### config.mk
export PLATFORM = ihp-sg13g2
export DESIGN_NAME = dmem_waitstate
export DESIGN_NICKNAME = d
export VERILOG_FILES = /design/src/rtl/dmem_pkg.sv /design/src/rtl/dmem_lane_align.sv /design/src/rtl/dmem_waitstate.sv
export SDC_FILE = /design/constraint.sdc
export NUM_CORES = 2
export LEC_CHECK = 0
export BUFFER_PORTS_ARGS = -buffer_cell sg13g2_buf_2
export CAP_MARGIN = 20
export CORE_UTILIZATION = 65
export DETAILED_ROUTE_END_ITERATION = 12
export GPL_ROUTABILITY_DRIVEN = 0
export HOLD_SLACK_MARGIN = 0.1
export PLACE_DENSITY = 0.86
export SYNTH_ARGS = -nofsm -noshare
export SYNTH_HDL_FRONTEND = slang
export SYNTH_SLANG_ARGS = --single-unit
### constraint.sdc
create_clock -name clk -period 2.9 [get_ports clk]
set_input_delay 0.145 -clock clk [delete_from_list [all_inputs] [get_ports clk]]
set_output_delay 0.145 -clock clk [all_outputs]
set_load 0.03 [all_outputs]
### src/rtl/dmem_pkg.sv
// dmem_pkg: shared types and helpers for the wait-stated data memory.
//   size_t  - access size encoding (3 is reserved and behaves as a word)
//   state_t - access FSM states
//   is_aligned() - natural-alignment test for a given size and byte offset
package dmem_pkg;

    typedef enum logic [1:0] {
        SZ_BYTE = 2'd0,
        SZ_HALF = 2'd1,
        SZ_WORD = 2'd2
    } size_t;

    typedef enum logic [1:0] {
        IDLE = 2'd0,
        BUSY = 2'd1,
        DONE = 2'd2
    } state_t;

    // Bytes are always aligned; halves need an even address; words (and the
    // reserved size code) need a 4-byte aligned address.
    function automatic logic is_aligned(input logic [1:0] size, input logic [1:0] a_lo);
        logic ok;
        case (size)
            SZ_BYTE: ok = 1'b1;
            SZ_HALF: ok = ~a_lo[0];
            default: ok = (a_lo == 2'b00);
        endcase
        return ok;
    endfunction

endpackage

### src/rtl/dmem_lane_align.sv
// dmem_lane_align: combinational byte-lane steering for the data memory.
//   size, a_lo      - access size and byte offset within the word
//   wd              - right-justified store data
//   be, wdata       - byte enables and lane-replicated write word
//   sext, raw       - load extension mode and raw memory word
//   ld_data         - extracted and extended load value
module dmem_lane_align
    import dmem_pkg::*;
(
    input  logic [1:0]  size,
    input  logic [1:0]  a_lo,
    input  logic [31:0] wd,
    input  logic        sext,
    input  logic [31:0] raw,
    output logic [3:0]  be,
    output logic [31:0] wdata,
    output logic [31:0] ld_data
);

    logic [31:0] shifted;

    // Store path: replicate the datum across all lanes so the byte enables
    // alone select where it lands; no shifter needed.
    always_comb begin
        be    = 4'b1111;
        wdata = wd;
        case (size)
            SZ_BYTE: begin
                be    = 4'b0001 << a_lo;
                wdata = {4{wd[7:0]}};
            end
            SZ_HALF: begin
                be    = a_lo[1] ? 4'b1100 : 4'b0011;
                wdata = {2{wd[15:0]}};
            end
            default: begin
                be    = 4'b1111;
                wdata = wd;
            end
        endcase
    end

    // Load path: bring the addressed lane down to bit 0, then extend.
    assign shifted = raw >> {a_lo, 3'b000};

    always_comb begin
        ld_data = shifted;
        case (size)
            SZ_BYTE: ld_data = {{24{sext & shifted[7]}}, shifted[7:0]};
            SZ_HALF: ld_data = {{16{sext & shifted[15]}}, shifted[15:0]};
            default: ld_data = raw;
        endcase
    end

endmodule

### src/rtl/dmem_waitstate.sv
// dmem_waitstate: MEM-stage data memory with byte/half/word access,
// sign/zero extension, byte-lane writes and WAIT_STATES extra BUSY cycles.
//   clk, reset (async, active-low)
//   req/we/size/sext/a/wd - access request, held stable while stall=1
//   rd    - load result, valid with ack
//   stall - pipeline hold while an access is in flight
//   ack   - one-cycle completion pulse
//   err   - misaligned-access flag, valid with ack
module dmem_waitstate
    import dmem_pkg::*;
#(
    parameter int DEPTH_WORDS = 64,
    parameter int WAIT_STATES = 2,
    parameter int CNT_W       = 4
) (
    input  logic        clk,
    input  logic        reset,
    input  logic        req,
    input  logic        we,
    input  logic [1:0]  size,
    input  logic        sext,
    input  logic [31:0] a,
    input  logic [31:0] wd,
    output logic [31:0] rd,
    output logic        stall,
    output logic        ack,
    output logic        err
);

    localparam int IDXW = $clog2(DEPTH_WORDS);

    state_t            state_reg;
    logic [CNT_W-1:0]  cnt_reg;
    logic [IDXW+1:0]   a_reg;
    logic [31:0]       wd_reg;
    logic [1:0]        size_reg;
    logic              we_reg;
    logic              sext_reg;
    logic              aligned_reg;
    logic [31:0]       rd_reg;
    logic              ack_reg;
    logic              err_reg;

    logic [31:0]       mem [DEPTH_WORDS];
    logic [31:0]       rdata_reg;
    logic [IDXW-1:0]   ridx;
    logic              last_edge;
    logic              wr_en;
    logic [3:0]        be;
    logic [31:0]       wdata;
    logic [31:0]       ld_data;
    logic              unused_addr_bits;

    // Address bits above the array are don't-care: the memory wraps.
    assign unused_addr_bits = ^a[31:IDXW+2];

    dmem_lane_align u_lane (
        .size    (size_reg),
        .a_lo    (a_reg[1:0]),
        .wd      (wd_reg),
        .sext    (sext_reg),
        .raw     (rdata_reg),
        .be      (be),
        .wdata   (wdata),
        .ld_data (ld_data)
    );

    assign last_edge = (state_reg == BUSY) && (cnt_reg == '0);
    assign wr_en     = last_edge && aligned_reg && we_reg;

    // Read address follows the live request while idle, so the registered
    // read is already valid from the first BUSY cycle even with no wait states.
    assign ridx = (state_reg == IDLE) ? a[IDXW+1:2] : a_reg[IDXW+1:2];

    always_ff @(posedge clk) begin
        if (wr_en) begin
            for (int i = 0; i < 4; i++) begin
                if (be[i]) begin
                    mem[a_reg[IDXW+1:2]][8*i +: 8] <= wdata[8*i +: 8];
                end
            end
        end
        rdata_reg <= mem[ridx];
    end

    always_ff @(posedge clk or negedge reset) begin
        if (!reset) begin
            state_reg   <= IDLE;
            cnt_reg     <= '0;
            a_reg       <= '0;
            wd_reg      <= '0;
            size_reg    <= 2'b00;
            we_reg      <= 1'b0;
            sext_reg    <= 1'b0;
            aligned_reg <= 1'b0;
            rd_reg      <= '0;
            ack_reg     <= 1'b0;
            err_reg     <= 1'b0;
        end else begin
            case (state_reg)
                IDLE: begin
                    ack_reg <= 1'b0;
                    err_reg <= 1'b0;
                    if (req) begin
                        a_reg       <= a[IDXW+1:0];
                        wd_reg      <= wd;
                        size_reg    <= size;
                        we_reg      <= we;
                        sext_reg    <= sext;
                        aligned_reg <= is_aligned(size, a[1:0]);
                        cnt_reg     <= CNT_W'(WAIT_STATES);
                        state_reg   <= BUSY;
                    end
                end
                BUSY: begin
                    if (cnt_reg != '0) begin
                        cnt_reg <= cnt_reg - 1'b1;
                    end else begin
                        state_reg <= DONE;
                        ack_reg   <= 1'b1;
                        if (aligned_reg) begin
                            err_reg <= 1'b0;
                            if (!we_reg) begin
                                rd_reg <= ld_data;
                            end
                        end else begin
                            err_reg <= 1'b1;
                            rd_reg  <= '0;
                        end
                    end
                end
                DONE: begin
                    // Always return to IDLE; a req seen here is for the next access.
                    ack_reg   <= 1'b0;
                    err_reg   <= 1'b0;
                    state_reg <= IDLE;
                end
                default: state_reg <= IDLE;
            endcase
        end
    end

    // Gated by reset so the pipeline is released as soon as reset asserts.
    assign stall = reset & ((state_reg == IDLE) ? req : (state_reg == BUSY));
    assign rd    = rd_reg;
    assign ack   = ack_reg;
    assign err   = err_reg;

endmodule

==> Word level (Yosys, flattened, before mapping) <==
Memory sizes are Yosys's and may differ from the RTL's. A register that Yosys moved wholly into a read port is not among the register bits.
Cells that the tools add are included.
{ "word_totals": {"ff_bits": 85, "ramBits": 2048, "inputBits": 71, "out_inout_bits": 35, "elab_cells": 77, "mem_count": 1} }
{ "op_classes": {"add_sub_neg": 1, "eq_ne": 8, "shift": 2, "n_mux": 32, "bitwise": 5, "n_reduce_logical": 17} }
{ "memory_table": {"columns": ["name", "words", "word_bits", "read_ports", "rd_ports_with_merged_regs", "write_ports", "line_no", "rtl"], "rows": [
  ["mem", 64, 32, 1, 1, 1, "dmem_waitstate.sv:44", "logic [31:0] mem [DEPTH_WORDS];"]
]} }
{ "op_table": {"columns": ["operator", "n"], "rows": [
  ["$pmux W32 S2", 2],
  ["$mux W32", 2],
  ["$shr A32 B5 Y16", 1],
  ["$mux W1", 16],
  ["$pmux W4 S2", 2],
  ["$mux W4", 3],
  ["$logic_not A2 Y1", 4],
  ["$eq A2 B1 Y1 const B", 3],
  ["$mux W6", 1],
  ["$ne A2 B2 Y1 const B", 3],
  ["$pmux W1 S2", 3],
  ["$reduce_and A2 Y1", 3],
  ["$reduce_and A3 Y1", 2],
  ["$logic_not A4 Y1", 1],
  ["$mux W2", 2],
  ["$pmux W2 S2", 1],
  ["$reduce_bool A2 Y1", 2],
  ["$reduce_bool A4 Y1", 1],
  ["$shl A1 B2 Y4 const A", 1],
  ["$sub A4 B1 Y4 const B", 1],
  ["$and A1 B1 Y1", 3],
  ["$logic_and A1 B1 Y1", 3],
  ["$eq A2 B2 Y1 const B", 1],
  ["$ne A2 B1 Y1 const B", 1],
  ["2 further kinds", 3]
]} }

==> Logic depth before layout (Yosys ltp) <==
{ "logic_depth": {"ltp_word": 6, "depth_mapped": 14} }

==> Hierarchy <==
From an unflattened synthesis, not the netlist that was laid out.
{ "unflattened": {"hier_cells": 7911, "hier_area_um2": 194482.6} }
{ "by_module_without_submodules": {"columns": ["mod", "instances", "cells_each", "area_per_inst_um2"], "rows": [
  ["dmem_waitstate", 1, 7732, 192403.9],
  ["dmem_lane_align", 1, 179, 2078.7]
]} }

==> Worst setup path after synthesis <==
Ideal clock, no wire load.
{ "synth_path": {"path_type": "reg-to-reg", "start": "register state_reg[0]", "end": "register rdata_reg[24] (read register of mem)", "setup_time_ns": 0.119, "t_arrival_ns": 1.508, "required_time_ns": 2.781, "setup_slack_ns": 1.272, "path_stages_with_launch": 12, "path_buffers": 5, "period_less_slack_ns": 1.628, "cell_sequence": "dfrbpq_1 -> buf_8 -> or2_1 -> buf_4 -> mux2_1 -> buf_8 -> buf_8 -> buf_2 -> mux2_1 -> a221oi_1 -> a221oi_1 -> a21o_1"} }
{ "synth_between": {"elab_chain_len": 2} }
{ "synth_lines": {"columns": ["element", "line_no", "rtl"], "rows": [
  ["start, declared", "dmem_waitstate.sv:32", "state_t state_reg;"],
  ["start signal, assigned", "dmem_waitstate.sv:88", "state_reg <= IDLE;"],
  ["start signal, assigned", "dmem_waitstate.sv:112", "state_reg <= BUSY;"],
  ["start signal, assigned", "dmem_waitstate.sv:119", "state_reg <= DONE;"],
  ["$logic_not A2 Y1", "dmem_waitstate.sv:73", "assign ridx = (state_reg == IDLE) ? a[IDXW+1:2] : a_reg[IDXW+1:2];"],
  ["$mux W6", "dmem_waitstate.sv:73", null],
  ["end, declared", "dmem_waitstate.sv:45", "logic [31:0] rdata_reg;"]
]} }
No other way between the ends.
A chain may end at the register's enable or synchronous reset.

==> Worst setup path in the final report <==
{ "layout_path": {"start": "register state_reg[0]", "end": "register rdata_reg[9] (read register of mem)"} }
Same word-level chain as after synthesis.

==> reports/results.tsv <==
stage	metric	value	unit
power	ir_worst_vdd	16.15	mV
critical_path	cp_max_fo	8	
logic_synthesis	synthTopCellsByArea	dfrbpq_1 (56%), mux2_1 (23%), mux4_1 (6.0%), buf_8 (2.1%), nand2_1 (2.1%)	
logic_synthesis	syn_area	190600	sq um
floorplan	ioPinCount	106	
cts	max-clock-path-buffers	4	
sta	hold-worst-slack	0.2491	ns
sta	setup-violations-final	0	
critical_path	cp-start-kind	register	
critical_path	arrival	3.11	ns
logic_synthesis	ys_ff_latch	2165	
global_route	grt_first_pass_wirelength	670100	microns
cts	cts_tree	built	
power	p_leak	6028	nW
power	seq_power_share	0.432	
cts	cts-root-buf	buf_16	
sta	worstMarginPinSlew	1.006	ns
global_route	grt_util_metal2	0.4118	
critical_path	cp-end-kind	register	
global_route	grt_use_metal4	0.03903	
floorplan	start_util	0.6565	
power	swShare	0.2778	
sta	drv_fanout	1	
min_path	hp-class	primary input to register	
placed_design	io_buffers	81	
finish	finalNetCount	10700	
sta	rsz0062_at_grt	no	
critical_path	required	3.22	ns
sta	slew_viol_final	0	
sta	skew	0.02264	ns
routing	antenna_left	0	
floorplan	die_w	576.6	microns
routing	via_count	73530	
routing	drt-initial-drc-count	6624	
logic_synthesis	yosysWarnings	1	
run_status	violations	max-fanout violations	
logic_synthesis	netlist_instances	7771	
power	cellPowerDensity	469.7	nW/um^2
logic_synthesis	yosysTopAreaCell	dfrbpq_1	
critical_path	worstSetupPathType	register to register	
floorplan	taps	0	
critical_path	reg2reg_slack	0.11	ns
floorplan	core	290400	sq um
sta	clock.fmax	358.2	MHz
cts	clk_pin_slew	0.02	ns
floorplan	rows	142	
global_route	top_usage_layer	Metal2	
logic_synthesis	synth.top_cells.by_count	mux2_1 (2,378), dfrbpq_1 (2,165), nand2_1 (545)	
cts	cts_buffers	352	
global_route	overflow	0	
logic_synthesis	synth_top_area_share	0.5564	
routing	totalWireLength	480200	microns
sta	period_minus_slack	2.792	ns
logic_synthesis	ys_types	36	
routing	drc	0	
global_route	use_metal3	0.2760	
power	switchingPower	29.13	mW
logic_synthesis	ys.flop_type	dfrbpq_1	
cts	post-cts-setup-buffers	0	
sta	max_slew_margin	0.5986	
placed_design	place_hpwl	351700	microns
power	internal-power	75.73	mW
power	clockPowerShare	0.282	
floorplan	dieArea	332400	sq um
power	p_comb_frac	0.286	
global_route	antenna_found_initial	6	
placed_design	preCtsSetupSlack	0.1762	ns
flow_run	drv_cap	0	
routing	drtPass1Iterations	6	
cts	cts-htree-levels	6	
cts	cts_sinks	2165	
global_route	grt_max_degree	17	
finish	fillers	9855	
finish	largest_reg_flops	2048	
routing	wl_per_cell	44.99	microns
sta	final.setup.tns	0	ns
floorplan	die_h	576.6	microns
logic_synthesis	seq_area_frac_synth	0.5564	
logic_synthesis	syn_area_per_cell	24.53	sq um
sta	fin_ws	0.1080	ns
run_status	status	finished with violations	
sta	min_period_over_period	0.9627	
sta	final_hold_viol_count	0	
cts	insertion_delay	0.46	ns
finish	layout-drive-gt1-share	0.07619	
global_route	grt_pass1_vias	73500	
routing	viasPerCell	6.890	
logic_synthesis	synth.most_common_cell	mux2_1	
global_route	grt_use_total	0.1793	
finish	area_growth	17.11	%
==> worst max-delay path: stages (launching register included) <==
cell      delay [ns]
dfrbpq_1        0.36
or2_1           0.22
buf_1           0.21
mux2_1          0.30
buf_2           0.22
nor2_1          0.14
buf_1           0.34
buf_2           0.29
nand3_1         0.17
nand4_1         0.09
or3_1           0.15
and4_1          0.16
==> placed cells by master, fill, tap and decap left out, types with 53 or more instances in the layout <==
cell | netlist | final
nor2_1 | 141 | 140
inv_1 | 115 | 115
dfrbpq_1 | 2165 | 2165
a22oi_1 | 197 | 197
a21oi_1 | 117 | 117
buf_2 | 199 | 267
a221oi_1 | 70 | 70
nor3_1 | 53 | 53
tiehi | 1 | 2080
mux4_1 | 300 | 300
buf_16 | 5 | 397
nand3_1 | 180 | 180
nand2_1 | 545 | 545
nand4_1 | 56 | 56
nor2b_1 | 71 | 71
mux2_1 | 2378 | 2378
buf_1 | 273 | 953
o21ai_1 | 196 | 196
dlygate4sd3_1 | 0 | 55
==> cell families (layout without fill, tap and decap cells) <==
family | count (synthesis) | after routing | share of synthesized area
AOI/OAI and AO/OA | 627 | 627 | 0.03458
buffers and inverters | 1032 | 1853 | 0.06576
DFF | 2165 | 2165 | 0.5564
muxes | 2678 | 2678 | 0.2863
other | 1 | 2082 | 0.00003807
and+or+nand+nor | 1268 | 1268 | 0.05696
==> path summary, 6_finish.rpt <==
kind	from	to	cells after the start
hold / removal	wd[14]	wd_reg[14]$_DFFE_PN0P_	3
max in group asynchronous	reset	wd_reg[18]$_DFFE_PN0P_	5
hold reg to reg	rd[2]$_DFFE_PN0P_	rd[2]$_DFFE_PN0P_	2
min in group asynchronous	reset	a_reg[3]$_DFFE_PN0P_	2
setup reg to reg	state_reg[0]$_DFFE_PN0P_	rdata_reg[9]$_DFF_P_	11
setup / recovery	state_reg[0]$_DFFE_PN0P_	rdata_reg[9]$_DFF_P_	11
==> layer usage <==
metal   vias to the layer above  part of all wire  wire length [microns]
Metal5                        -             0.012                   5573
Metal2                    35510              0.46                 220800
Metal4                      335              0.11                  50550
Metal1                    33460                 -                      -
Metal3                     4231              0.42                 203300
==> through the flow <==
stage / power (mW) / cell area (sq um) / cells / util
2_1_floorplan: 64.77 / 205700 / 9850 / -
3_3_place_gp: 73.44 / 204300 / 10220 / 0.7037
3_5_place_dp: 74.10 / 204300 / 10220 / 0.7037
4_1_cts: 103.6 / 223300 / 10670 / 0.7689
5_1_grt: 106.8 / 223300 / 10670 / 0.7689
6_report: 104.9 / 223300 / 10670 / 0.7689
==> layout make-up <==
cell class                 count  area [sq um]  share of cell area
antenna                        2         10.89          0.00004876
clock buffer                 398         18030             0.08076
inverter                     117         640.5            0.002869
multi-input combinational   4573         72040              0.3227
sequential                  2165        106100              0.4750
tie                         2080         15100             0.06761
timing repair buffer        1338         11390             0.05100
==> power groups by stage <==
| stage | Sequential (mW) | Combinational, mW | Clock, mW |
|---|---|---|---|
| after floorplan | 44.7 | 20.0 | 0 |
| after global placement | 45.4 | 28.0 | 0 |
| after detailed placement | 45.5 | 28.6 | 0 |
| after CTS | 45.2 | 29.0 | 29.3 |
| after global routing | 45.4 | 31.0 | 30.4 |
| final | 45.3 | 30.0 | 29.6 |
==> repair_timing <==
item                                   4_1_cts  5_1_grt
resized for setup                            0        1
endpoints found under the hold margin       48        0
setup endpoints to repair                    0        2
hold buffers                                55        0
(Power assumes the default switching activity.)
